==> config.mk <==
export PLATFORM = ihp-sg13g2
export DESIGN_NAME = hazard_ctrl
export DESIGN_NICKNAME = d
export VERILOG_FILES = /design/src/rtl/hazard_ctrl_pkg.sv /design/src/rtl/hazard_ctrl_mdu_busy_cnt.sv /design/src/rtl/hazard_ctrl.sv
export SDC_FILE = /design/constraint.sdc
export NUM_CORES = 1
export LEC_CHECK = 0
export ABC_AREA = 1
export BUFFER_PORTS_ARGS = -buffer_cell sg13g2_buf_2
export CORE_AREA = 24 24 87 90
export CTS_CLUSTER_SIZE = 6
export DETAILED_ROUTE_END_ITERATION = 7
export DIE_AREA = 0 0 111 114
export PLACE_DENSITY = 0.81
export SLEW_MARGIN = 5
export SYNTH_ARGS = -nofsm -noshare
export SYNTH_HDL_FRONTEND = slang
export SYNTH_HIERARCHICAL = 1
export SYNTH_SLANG_ARGS = --single-unit
==> constraint.sdc <==
create_clock -name clk -period 1.55 [get_ports clk]
set_input_delay 0.31 -clock clk [delete_from_list [all_inputs] [get_ports clk]]
set_output_delay 0.31 -clock clk [all_outputs]
set_load 0.01 [all_outputs]
==> src/rtl/hazard_ctrl_pkg.sv <==
// Shared constants and types for the pipeline hazard controller.
package hazard_ctrl_pkg;

    // Forwarding select encodings for the EX operand muxes.
    localparam logic [1:0] FWD_RF  = 2'b00;
    localparam logic [1:0] FWD_WB  = 2'b01;
    localparam logic [1:0] FWD_MEM = 2'b10;

    // Default multiply/divide unit occupancy after the op leaves EX.
    localparam int unsigned MULT_LAT_DEF = 5;
    localparam int unsigned DIV_LAT_DEF  = 32;

    // MDU tracker state: BUSY exactly when the busy counter is non-zero.
    typedef enum logic {
        MDU_IDLE = 1'b0,
        MDU_BUSY = 1'b1
    } mdu_state_t;

endpackage

==> src/rtl/hazard_ctrl_mdu_busy_cnt.sv <==
// Busy tracker for the multi-cycle multiply/divide unit.
// A start (re)loads the counter with the op latency; it then counts down to zero.
module mdu_busy_cnt
    import hazard_ctrl_pkg::*;
#(
    parameter int unsigned MULT_LAT = MULT_LAT_DEF,
    parameter int unsigned DIV_LAT  = DIV_LAT_DEF,
    parameter int unsigned CNT_W    = 6
) (
    input  logic clk,
    input  logic rst_n,
    input  logic start,
    input  logic is_div,
    output logic busy
);

    mdu_state_t       state, state_nxt;
    logic [CNT_W-1:0] cnt, cnt_nxt;

    // State and counter registers; reset wins over a concurrent start.
    always_ff @(posedge clk) begin
        if (!rst_n) begin
            state <= MDU_IDLE;
            cnt   <= '0;
        end else begin
            state <= state_nxt;
            cnt   <= cnt_nxt;
        end
    end

    // Next counter value: restart on start, else decrement while busy (never underflows).
    always_comb begin
        cnt_nxt   = cnt;
        state_nxt = state;
        if (start) begin
            cnt_nxt = is_div ? CNT_W'(DIV_LAT) : CNT_W'(MULT_LAT);
        end else if (state == MDU_BUSY) begin
            cnt_nxt = cnt - CNT_W'(1);
        end
        state_nxt = (cnt_nxt != '0) ? MDU_BUSY : MDU_IDLE;
    end

    assign busy = (state == MDU_BUSY);

endmodule

==> src/rtl/hazard_ctrl.sv <==
// Pipeline sequencing controller for the 5-stage MIPS core:
// load-use / branch / MDU stalls and all forwarding selects.
module hazard_ctrl
    import hazard_ctrl_pkg::*;
#(
    parameter int unsigned MULT_LAT = MULT_LAT_DEF,
    parameter int unsigned DIV_LAT  = DIV_LAT_DEF,
    parameter int unsigned CNT_W    = 6
) (
    input  logic       clk,
    input  logic       rst_n,
    input  logic [4:0] rsD,
    input  logic [4:0] rtD,
    input  logic       useRsD,
    input  logic       useRtD,
    input  logic       branchD,
    input  logic       mduOpD,
    input  logic       mduReadD,
    input  logic [4:0] rsE,
    input  logic [4:0] rtE,
    input  logic [4:0] writeregE,
    input  logic [4:0] writeregM,
    input  logic [4:0] writeregW,
    input  logic       regwriteE,
    input  logic       regwriteM,
    input  logic       regwriteW,
    input  logic       memtoregE,
    input  logic       memtoregM,
    input  logic       mduStartE,
    input  logic       mduDivE,
    output logic       pc_en,
    output logic       if_id_en,
    output logic       flushE,
    output logic       forwardAD,
    output logic       forwardBD,
    output logic [1:0] forwardAE,
    output logic [1:0] forwardBE,
    output logic       mdu_busy
);

    logic busy;

    mdu_busy_cnt #(
        .MULT_LAT (MULT_LAT),
        .DIV_LAT  (DIV_LAT),
        .CNT_W    (CNT_W)
    ) u_mdu_busy_cnt (
        .clk    (clk),
        .rst_n  (rst_n),
        .start  (mduStartE),
        .is_div (mduDivE),
        .busy   (busy)
    );

    logic rs_hit_e, rt_hit_e, rs_hit_m, rt_hit_m;
    logic lwstall, brstall, mdustall, stall;
    logic fwd_ad, fwd_bd;
    logic [1:0] fwd_ae, fwd_be;

    // Hazard detection and forwarding; $0 is never a valid destination.
    always_comb begin
        rs_hit_e = useRsD && (writeregE != '0) && (rsD == writeregE);
        rt_hit_e = useRtD && (writeregE != '0) && (rtD == writeregE);
        rs_hit_m = useRsD && (writeregM != '0) && (rsD == writeregM);
        rt_hit_m = useRtD && (writeregM != '0) && (rtD == writeregM);

        lwstall  = memtoregE && regwriteE && (rs_hit_e || rt_hit_e);
        brstall  = branchD && ((regwriteE && (rs_hit_e || rt_hit_e)) ||
                               (memtoregM && (rs_hit_m || rt_hit_m)));
        mdustall = (mduReadD || mduOpD) && (busy || mduStartE);
        stall    = lwstall || brstall || mdustall;

        fwd_ad = regwriteM && (writeregM != '0) && (writeregM == rsD);
        fwd_bd = regwriteM && (writeregM != '0) && (writeregM == rtD);

        fwd_ae = FWD_RF;
        if (regwriteM && (writeregM != '0) && (writeregM == rsE))
            fwd_ae = FWD_MEM;
        else if (regwriteW && (writeregW != '0) && (writeregW == rsE))
            fwd_ae = FWD_WB;

        fwd_be = FWD_RF;
        if (regwriteM && (writeregM != '0) && (writeregM == rtE))
            fwd_be = FWD_MEM;
        else if (regwriteW && (writeregW != '0) && (writeregW == rtE))
            fwd_be = FWD_WB;
    end

    // Output stage: while in reset the pipeline runs free and flushes EX.
    always_comb begin
        pc_en     = 1'b1;
        if_id_en  = 1'b1;
        flushE    = 1'b1;
        forwardAD = 1'b0;
        forwardBD = 1'b0;
        forwardAE = FWD_RF;
        forwardBE = FWD_RF;
        mdu_busy  = 1'b0;
        if (rst_n) begin
            pc_en     = !stall;
            if_id_en  = !stall;
            flushE    = stall;
            forwardAD = fwd_ad;
            forwardBD = fwd_bd;
            forwardAE = fwd_ae;
            forwardBE = fwd_be;
            mdu_busy  = busy;
        end
    end

endmodule

# Yosys cells after proc, flatten, opt, wreduce, memory -nomap -nowiden

Cells that the tools add are included.
W data, S select, Z words.

Add/subtract/negate cells: 1
$mul: 0
Div/mod/pow operators: 0
Magnitude comparators: 0
Eq/ne operators: 10
Shift-type cells: 0
Mux-type cells: 15
Bitwise logic cells: 0
Reductions and logical operators: 34

Operator list:

| kind                  | count |
|---|---|
| $eq A5 B5 Y1          | 10 |
| $logic_and A1 B1 Y1   | 22 |
| $mux W6               | 3 |
| $reduce_bool A5 Y1    | 3 |
| $mux W1               | 8 |
| $mux W2               | 4 |
| $logic_or A1 B1 Y1    | 7 |
| $reduce_bool A6 Y1    | 1 |
| $sub A6 B1 Y6 const B | 1 |
| $logic_not A1 Y1      | 1 |

Register bits: 7
Bits in latches: 0
Bits in writable memories: 0
ROM bits: 0
Input port bits: 49
Output and inout bits: 10
Logic and storage cells: 62
Memories: 0

# Logic depth before layout (Yosys ltp)

Gate-level depths: netlist (run 1).

Depth after elaboration: 11
Mapped depth: 11
Mapped depth without buffers: 10

# Hierarchy

The synthesis (run 1) kept the hierarchy.

By module, submodules not included:

| module       | times used | cells an instance | area each (um^2) | seq. area each (um^2) |
|---|---|---|---|---|
| hazard_ctrl  | 1          | 110               | 1181.2           | 0.0 |
| mdu_busy_cnt | 1          | 48                | 693.1            | 342.9 |

# Worst setup path after synthesis (run 1)

Ideal clock, no wire load.

Path kind: input port to output port
From: input writeregM[1]
To: output pc_en
Data arrival time: 0.924 ns
Data required time: 1.240 ns
Setup slack: 0.316 ns
Stages: 11
Path buffers: 1
Path through: xnor2_1 nand2_1 nor2b_2 nand3_1 nand2_1 nand2_2 nand2_2 nand2_2 nand2_2 nand2_2 buf_1

Longest elaborated chain between the ends: 11
Elaborated cells between the ends (all ways): 15
Those cells by class: eq/ne: 2; mux: 1; reduce/logical: 12

Ends and longest elaborated chain:

| what                                                | RTL line                             | text |
|---|---|---|
| start, declared                                     | hazard_ctrl.sv:22                    | `input logic [4:0] writeregM,` |
| $reduce_bool A5 Y1                                  | hazard_ctrl.sv:64, hazard_ctrl.sv:65 |  |
| $logic_and A1 B1 Y1 (on tied branches) (2 in a row) | hazard_ctrl.sv:64, hazard_ctrl.sv:65 |  |
| $logic_or A1 B1 Y1 *                                | hazard_ctrl.sv:69                    | `(memtoregM && (rs_hit_m \|\| rt_hit_m)));` |
| $logic_and A1 B1 Y1 *                               | hazard_ctrl.sv:69                    |  |
| $logic_or A1 B1 Y1 *                                | hazard_ctrl.sv:68                    | `brstall = branchD && ((regwriteE && (rs_hit_e \|\| rt_hit_e)) \|\|` |
| $logic_and A1 B1 Y1 *                               | hazard_ctrl.sv:68                    |  |
| $logic_or A1 B1 Y1 * (2 in a row)                   | hazard_ctrl.sv:71                    | `stall = lwstall \|\| brstall \|\| mdustall;` |
| $logic_not A1 Y1 *                                  | n/a                                  |  |
| $mux W1 *                                           | n/a                                  |  |
| end, declared                                       | hazard_ctrl.sv:31                    | `output logic pc_en,` |

Mark *: on every way between the ends. The rest lies on a longest branch, timed or not.

# Worst setup path in the final report (run 1)

From: input writeregM[4]
To: output if_id_en

Longest elaborated chain between the ends: 11
Elaborated cells between the ends (all ways): 15
Those cells by class: eq/ne: 2; mux: 1; reduce/logical: 12

Ends and longest elaborated chain:

| what                                                | RTL line                             | text |
|---|---|---|
| $reduce_bool A5 Y1                                  | hazard_ctrl.sv:64, hazard_ctrl.sv:65 |  |
| $logic_and A1 B1 Y1 (on tied branches) (2 in a row) | hazard_ctrl.sv:64, hazard_ctrl.sv:65 |  |
| $logic_or A1 B1 Y1 *                                | hazard_ctrl.sv:69                    |  |
| $logic_and A1 B1 Y1 *                               | hazard_ctrl.sv:69                    |  |
| $logic_or A1 B1 Y1 *                                | hazard_ctrl.sv:68                    |  |
| $logic_and A1 B1 Y1 *                               | hazard_ctrl.sv:68                    |  |
| $logic_or A1 B1 Y1 * (2 in a row)                   | hazard_ctrl.sv:71                    |  |
| $logic_not A1 Y1 *                                  | hazard_ctrl.sv:101                   | `if_id_en = !stall;` |
| $mux W1 *                                           | hazard_ctrl.sv:99                    | `if (rst_n) begin` |
| end, declared                                       | hazard_ctrl.sv:32                    | `output logic if_id_en,` |

Marked as above.

==> results of run 1 <==
## cells by family (layout without fill, tap and decap cells)
group,after synthesis,count (layout)
buf+inv,18,79
simple gates,86,86
flops,7,7
compound gates,7,7
other cells,1,7
xor+xnor,39,39
## metal layers
layer   vias to the layer above  wire (um)
Metal4                        0         74
Metal1                      636          -
Metal5                        -          0
Metal2                      501       2520
Metal3                       20       2310
## placed cells by master, fill, tap and decap left out
| master | synthesis | final |
|---|---|---|
| a21oi_1 | 3 | 3 |
| and2_1 | 1 | 1 |
| and3_1 | 2 | 2 |
| buf_2 | 0 | 61 |
| dfrbpq_1 | 7 | 7 |
| inv_1 | 16 | 17 |
| inv_4 | 1 | 1 |
| nand2_1 | 18 | 17 |
| nand2_2 | 6 | 7 |
| nand2b_1 | 4 | 4 |
| nand3_1 | 10 | 10 |
| nand4_1 | 4 | 4 |
| nor2_1 | 15 | 15 |
| nor2_2 | 2 | 2 |
| nor2b_1 | 7 | 7 |
| nor2b_2 | 1 | 1 |
| nor3_1 | 9 | 9 |
| nor3_2 | 1 | 1 |
| nor4_1 | 2 | 2 |
| nor4_2 | 2 | 2 |
| o21ai_1 | 4 | 4 |
| or2_1 | 2 | 2 |
| tiehi | 1 | 7 |
| xnor2_1 | 15 | 15 |
| xor2_1 | 24 | 24 |
## state kept, by name, summed over array words and instances (netlist names)
signal / cells
u_mdu_busy_cnt/cnt: 6
u_mdu_busy_cnt/busy: 1
## area by class of cell
class | count | area, um^2
multi-input combinational | 132 | 1420
clock inverter | 1 | 5.44
tie | 7 | 50.8
clock buffer | 3 | 27.2
sequential | 7 | 343
fill | 231 | 1330
timing repair buffer | 58 | 526
inverter | 17 | 98.0
## path summary, 6_finish.rpt
path,endpoint,cells past startpoint,slack [ps],start
setup / recovery,if_id_en,12,120,writeregM[4]
hold / removal,u_mdu_busy_cnt/cnt[1],3,380,u_mdu_busy_cnt/cnt[1]
setup reg to reg,u_mdu_busy_cnt/busy,7,510,u_mdu_busy_cnt/busy
hold reg to reg,u_mdu_busy_cnt/cnt[1],3,380,u_mdu_busy_cnt/cnt[1]
## power by group through the flow
| stage | registers [mW] | clock network (mW) | logic, mW |
|---|---|---|---|
| 6_report | 0.277 | 0.0823 | 0.230 |
| 5_1_grt | 0.278 | 0.0949 | 0.257 |
| 4_1_cts | 0.277 | 0.0851 | 0.229 |
| 3_5_place_dp | 0.280 | 0 | 0.227 |
| 3_3_place_gp | 0.280 | 0 | 0.224 |
| 2_1_floorplan | 0.278 | 0 | 0.137 |
## stage by stage
| stage | power, mW | util | hold slack [ps] | std cells |
|---|---|---|---|---|
| floorplan | 0.415 | - | 346 | 164 |
| global placement | 0.504 | 0.641 | 370 | 221 |
| detailed placement | 0.507 | 0.641 | 372 | 221 |
| CTS | 0.591 | 0.649 | 380 | 225 |
| global route | 0.630 | 0.650 | 378 | 225 |
| finish | 0.589 | 0.650 | 379 | 225 |
## timing repair
item,in CTS,in global routing
resized for setup,0,1
hold buffers,0,0
endpoints found under the setup margin,0,2
setup buffers,0,0
## critical path: cells and delay by family
family        cells  cell delay (ps)
simple gates      9              500
buf+inv           2              200
xor+xnor          1              110
==> flow_metrics.tcl, run 1 <==
set metrics [dict create \
    setup_ws_ps 123 \
    fin_area_mm2 0.00247 \
    crit_arrival_ps 1120 \
    startpoint_type "primary input" \
    dpl-instance-area_mm2 0.00244 \
    intPower_uw 420 \
    synth_seq_cells 7 \
    fin_crit_sh 0.921 \
    syn_area_per_cell_um2 11.9 \
    metal3_usage 0.0961 \
    die_width_um 111 \
    period_needed_ps 1430 \
    synth.largest_area_cell "xor2_1" \
    die_area_mm2 0.0127 \
    numCtsBuffers 3 \
    tap_cells 0 \
    viasPerCell 5.14 \
    synthMuxAreaShare 0 \
    rsz0062_at_grt "no" \
    gr-max-usage-layer "Metal2" \
    metal2_usage 0.135 \
    dr.pass1.iters 4 \
    synthCells 158 \
    drc 0 \
    num_io_pins 59 \
    swShare 0.286 \
    finClkSkew_ps 4.39 \
    drv_cap 0 \
    fin_setup_tns_ps 0 \
    synth_top_area_share 0.186 \
    first_global_vias 1243 \
    htree_levels 1 \
    p_seq_frac 0.470 \
    gr-usage-all-layers 0.0565 \
    root_buffer "buf_2" \
    crit_type "in2out" \
    cts.sinks 7 \
    cts_tree "done" \
    gr-total-overflow 0 \
    path_clk_slew_ps 40 \
    p_sw_uw 169 \
    grt_pass1_wl_um 7830 \
    drive_above_1_share 0.333 \
    critical-path-max-stage-delay_ps 110 \
    drt_wl_total_um 4900 \
    ys.flop_type "dfrbpq_1" \
    slew_viol_final 0 \
    power.density_mw_per_mm2 238 \
    routedWlPerCell_um 21.8 \
    clockPowerShare 0.140 \
    finalHoldViolCount 0 \
    initial_utilization 0.493 \
    p_leak_nw 91.8 \
    grt_max_degree 9 \
    synthDistinctLibCells 25 \
    ys_warn_count 4 \
    n_antenna_cell 0 \
    hpwl_um 4400 \
    numPortBuffers 58 \
    antenna_found_initial 0 \
    synth_compound_area_frac 0.0339 \
    fmax_ghz 0.701 \
    final_nets 275 \
    area.growth.synth_to_final_pct 31.9 \
    synth_area_leaders "xor2_1 19%, dfrbpq_1 18%, xnor2_1 12%, nand2_1 7.0%, nor2_1 5.8%" \
    drv_fanout 0 \
    worst_pin_slew_ps 151 \
    status "complete, no violations" \
    final-setup-viol-count 0 \
    ant_nets 0 \
    pre_cts_ws_ps 133 \
    vias 1157 \
    path_cells "buf_2 > xnor2_1 > nand2_1 > nor2b_2 > nand3_1 > nand2_1 > nand2_2 > nand2_2 > nand2_2 > nand2_2 > nand2_2 > buf_2" \
    synth-simple-area-share 0.421 \
    die_h_um 114 \
    synth_area_mm2 0.00187 \
    max_slew_margin 0.940 \
    use_metal4 0 \
    crit_fanout 5 \
    clockBufferDepth 2 \
    hold_path_class "reg2reg" \
    clkLatencyLatePin_ps 150 \
    synth_common_cells "24 x xor2_1, 18 x nand2_1, 16 x inv_1, 15 x nor2_1, 15 x xnor2_1" \
    gp_congestion 0.579 \
    comb_power_share 0.390 \
    synth_comb_area_leader "simple AND/OR/NAND/NOR gates" \
    yosysMostFrequentCell "xor2_1" \
    fp.coreArea_mm2 0.00380 \
    ys_seq_area_frac 0.183 \
    crit_path_end_kind "primary output" \
    crit_top_cell "nand2_2" \
    peakVddDrop_v 0.00241 \
    std_cell_rows 16 \
    synth_xor_area_frac 0.302 \
    drt-initial-drc-count 65 \
    cpMaxStageDelayCell "buf_2" \
    critPathRequiredTime_ps 1240 \
]
Note: power is estimated with default switching activity, not from simulation.
==> run 2: changes to the inputs <==
--- a/config.mk
+++ b/config.mk
@@ -11,7 +11,7 @@
 export CTS_CLUSTER_SIZE = 6
 export DETAILED_ROUTE_END_ITERATION = 7
 export DIE_AREA = 0 0 111 114
-export PLACE_DENSITY = 0.81
+export PLACE_DENSITY = 0.85
 export SLEW_MARGIN = 5
 export SYNTH_ARGS = -nofsm -noshare
 export SYNTH_HDL_FRONTEND = slang
==> flow_metrics.tcl, run 2 (synthesis results as in run 1) <==
set metrics [dict create \
    worstRegToRegCells 7 \
    regMostFlops "u_mdu_busy_cnt/cnt" \
    gr-total-overflow 0 \
    area.growth.synth_to_final_pct 31.8 \
    grt_max_degree 9 \
    metal3_usage 0.0818 \
    status "complete, no violations" \
    final_nets 275 \
    drv_cap 0 \
    final-setup-viol-count 0 \
    period_needed_ps 1420 \
    cts_tree "done" \
    std_cell_rows 16 \
    dr.pass1.iters 4 \
    n_fill_cell 235 \
    metal2_usage 0.150 \
    hold_depth 3 \
    holdBufCountCts 0 \
    seq_area_um2 343 \
    first_global_vias 1247 \
    finalHoldViolCount 0 \
    crit_arrival_ps 1110 \
    rsz0062_at_grt "no" \
    crit_fanout 5 \
    drv_fanout 0 \
    gr-usage-all-layers 0.0562 \
    worst_pin_slew_ps 183 \
    crit_path_end_kind "primary output" \
    use_metal4 0.00270 \
    multi_input_area_mm2 0.00142 \
    tap_cells 0 \
    ant_nets 0 \
    die_width_um 111 \
    fp.coreArea_mm2 0.00380 \
    postCtsResizedCells 0 \
    hold_path_class "reg2reg" \
    cts.sinks 7 \
    reg2reg_slack_ps 490 \
    antenna_found_initial 0 \
    p_leak_nw 91.7 \
    critPathRequiredTime_ps 1240 \
    drt_wl_total_um 5040 \
    viasPerCell 5.03 \
    clkLatencyLatePin_ps 150 \
    peakVddDrop_v 0.00537 \
    drc 0 \
    numPortBuffers 58 \
    slew_viol_final 0 \
    crit_type "in2out" \
    largest_reg_flops 6 \
    final_common_cell "buf_2" \
    fin_area_mm2 0.00247 \
    dpl-instance-area_mm2 0.00244 \
    grt_pass1_wl_um 7760 \
    power.density_mw_per_mm2 238 \
    path_clk_slew_ps 50 \
    max_slew_margin 0.927 \
    gp_congestion 0.534 \
    n_antenna_cell 0 \
    hpwl_um 4550 \
    drive_above_1_share 0.329 \
    layout_common_cells "61 x buf_2, 24 x xor2_1, 18 x nand2_1" \
    fin_setup_tns_ps 0 \
    vias 1132 \
    root_buffer "buf_2" \
    cts_setup_buffers 0 \
    clockBufferDepth 2 \
    setup_ws_ps 130 \
    initial_utilization 0.493 \
    finClkSkew_ps 2.89 \
    routedWlPerCell_um 22.4 \
    drt-initial-drc-count 70 \
    htree_levels 1 \
    numCtsBuffers 3 \
    pre_cts_ws_ps 134 \
    die_area_mm2 0.0127 \
    fin_util 0.649 \
    die_h_um 114 \
    fmax_ghz 0.704 \
    num_io_pins 59 \
    startpoint_type "primary input" \
    gr-max-usage-layer "Metal2" \
    fin_crit_sh 0.916 \
]
[run 2: routing by layer]
metal,up-vias,routed length [um]
Metal5,-,0
Metal4,0,117
Metal3,22,2010
Metal2,476,2910
Metal1,634,-
[run 2: path summary, 6_finish.rpt]
kind | end | startpoint
max | pc_en | writeregM[2]
min | u_mdu_busy_cnt/cnt[1] | u_mdu_busy_cnt/cnt[1]
max reg2reg | u_mdu_busy_cnt/busy | u_mdu_busy_cnt/busy
min reg2reg | u_mdu_busy_cnt/cnt[1] | u_mdu_busy_cnt/cnt[1]
[run 2: power by group]
| part | internal, mW | switching [mW] |
|---|---|---|
| Sequential | 0.267 | 0.0111 |
| Clock | 0.0401 | 0.0413 |
| Combinational | 0.113 | 0.116 |
[run 2: critical path, cell delays in order]
cell and delay (ps):
buf_2 110, xnor2_1 110, nor2b_2 120, nand3_1 80, nand2_1 60, nand2_2 50, nand2_2 40, nand2_2 50
nand2_2 40, nand2_2 50, buf_2 90
[run 2: layout make-up]
| cell class | instances | share of cell area |
|---|---|---|
| sequential | 7 | 0.139 |
| multi-input combinational | 132 | 0.575 |
| clock inverter | 1 | 0.00220 |
| timing repair buffer | 58 | 0.213 |
| inverter | 17 | 0.0397 |
| tie | 7 | 0.0206 |
| clock buffer | 3 | 0.0110 |
[run 2: metrics by stage]
step	power (mW)	cells	hold slack, ps
after global placement	0.505	221	370
after CTS	0.590	225	385
after detailed placement	0.509	221	369
final	0.588	225	379
after floorplan	0.415	164	346
after global routing	0.624	225	394
==> run 3: changes to the inputs <==
--- a/config.mk
+++ b/config.mk
@@ -7,10 +7,10 @@
 export LEC_CHECK = 0
 export ABC_AREA = 1
 export BUFFER_PORTS_ARGS = -buffer_cell sg13g2_buf_2
-export CORE_AREA = 24 24 87 90
+export CORE_AREA = 22 22 85 88
 export CTS_CLUSTER_SIZE = 6
 export DETAILED_ROUTE_END_ITERATION = 7
-export DIE_AREA = 0 0 111 114
+export DIE_AREA = 0 0 107 110
 export PLACE_DENSITY = 0.85
 export SLEW_MARGIN = 5
 export SYNTH_ARGS = -nofsm -noshare
==> flow_metrics.tcl, run 3 (synthesis results as in run 1) <==
set metrics [dict create \
    die_width_um 107 \
    viasPerCell 4.85 \
    holdWs_ps 394 \
    crit_path_end_kind "primary output" \
    regMostFlops "u_mdu_busy_cnt/cnt" \
    drt_wl_total_um 4720 \
    layout_common_cells "61 x buf_2, 24 x xor2_1, 18 x nand2_1" \
    fin_area_mm2 0.00247 \
    first_global_vias 1138 \
    cpMaxStageDelayCell "xnor2_1" \
    finalHoldViolCount 0 \
    root_buffer "buf_2" \
    rsz0062_at_grt "no" \
    num_io_pins 59 \
    hpwl_um 4270 \
    fmax_ghz 0.705 \
    clkLatencyLatePin_ps 150 \
    crit_top_cell "nand2_2" \
    final_common_cell "buf_2" \
    crit_arrival_ps 1110 \
    max_slew_margin 0.933 \
    routedWlPerCell_um 21.0 \
    htree_levels 1 \
    drc 0 \
    drv_fanout 0 \
    path_clk_slew_ps 50 \
    gp_congestion 0.583 \
    path_cells "buf_2 > xnor2_1 > nand2_1 > nor2_2 > nand3_1 > nand2_1 > nand2_2 > nand2_2 > nand2_2 > nand2_2 > nand2_2 > buf_2" \
    crit_fanout 5 \
    holdBufCountCts 0 \
    gr-usage-all-layers 0.0567 \
    holdCritStartpoint "u_mdu_busy_cnt/cnt[3]" \
    initial_utilization 0.464 \
    gr-total-overflow 0 \
    largest_reg_flops 6 \
    grt_pass1_wl_um 7240 \
    dr.pass1.iters 4 \
    top_layer "Metal4" \
    critical-path-max-stage-delay_ps 110 \
    cts.sinks 7 \
    tap_cells 0 \
    ant_nets 0 \
    peakVddDrop_v 0.000665 \
    fp.coreArea_mm2 0.00404 \
    drv_cap 0 \
    fin_crit_sh 0.915 \
    finClkSkew_ps 1.55 \
    crit_type "in2out" \
    cts_setup_buffers 0 \
    antenna_found_initial 0 \
    critPathRequiredTime_ps 1240 \
    die_area_mm2 0.0118 \
    power.density_mw_per_mm2 238 \
    drive_above_1_share 0.329 \
    die_h_um 110 \
    route.metal3.wl_um 1890 \
    hold_path_class "reg2reg" \
    grt_max_degree 9 \
    vias 1092 \
    postCtsResizedCells 0 \
    worst_pin_slew_ps 168 \
    status "complete, no violations" \
    startpoint_type "primary input" \
    final_nets 275 \
    clockBufferDepth 2 \
    cts_tree "done" \
    slew_viol_final 0 \
    startpoint "writeregM[1]" \
    n_antenna_cell 0 \
    wl_metal4_um 86 \
    final-setup-viol-count 0 \
    drt-initial-drc-count 91 \
    power_uw 588 \
    rr_startpoint "u_mdu_busy_cnt/busy" \
    numPortBuffers 58 \
    metal2Wirelength_um 2740 \
    fin_setup_tns_ps 0 \
    p_leak_nw 108 \
    std_cell_rows 17 \
    period_needed_ps 1420 \
    area.growth.synth_to_final_pct 31.8 \
    dpl-instance-area_mm2 0.00244 \
    numCtsBuffers 3 \
]
[run 3: cell counts in the layout (fill, tap and decap cells not counted)]
Identical to the previous run, type by type.
[run 3: final cells by class]
class                           instances  area, um^2
Tie cell                                7        50.8
Clock buffer                            3        27.2
Fill cell                             249        1570
Sequential cell                         7         343
Inverter                               17        98.0
Clock inverter                          1        5.44
Timing Repair Buffer                   58         526
Multi-Input combinational cell        132        1420
[run 3: routing by layer]
metal   vias to the layer above  GRT usage
Metal5                        -          0
Metal2                      437      0.150
Metal1                      637          -
Metal3                       18     0.0825
Metal4                        0    0.00163
[run 3: final timing paths]
check	endpoint	slack (ps)	depth (start not counted)
hold reg to reg	u_mdu_busy_cnt/cnt[3]	390	3
hold / removal	u_mdu_busy_cnt/cnt[3]	390	3
setup / recovery	if_id_en	130	12
setup reg to reg	u_mdu_busy_cnt/busy	490	7
[run 3: where the power goes]
part | internal [mW] | switching, mW
sequential | 0.267 | 0.0109
combinational | 0.113 | 0.116
clock | 0.0401 | 0.0410
total | 0.420 | 0.168
[run 3: metrics by stage]
step | worst slack (ps) | instances | util
final | 132 | 225 | 0.611
after CTS | 121 | 225 | 0.611
after floorplan | 316 | 164 | -
after global routing | 48.3 | 225 | 0.611
after detailed placement | 123 | 221 | 0.603
after global placement | 162 | 221 | 0.603
[run 3: critical path: cells and delay by family]
family	cells	cell delay, ps
buffers and inverters	2	190
xor gates and xnor gates	1	110
and+or+nand+nor	9	510
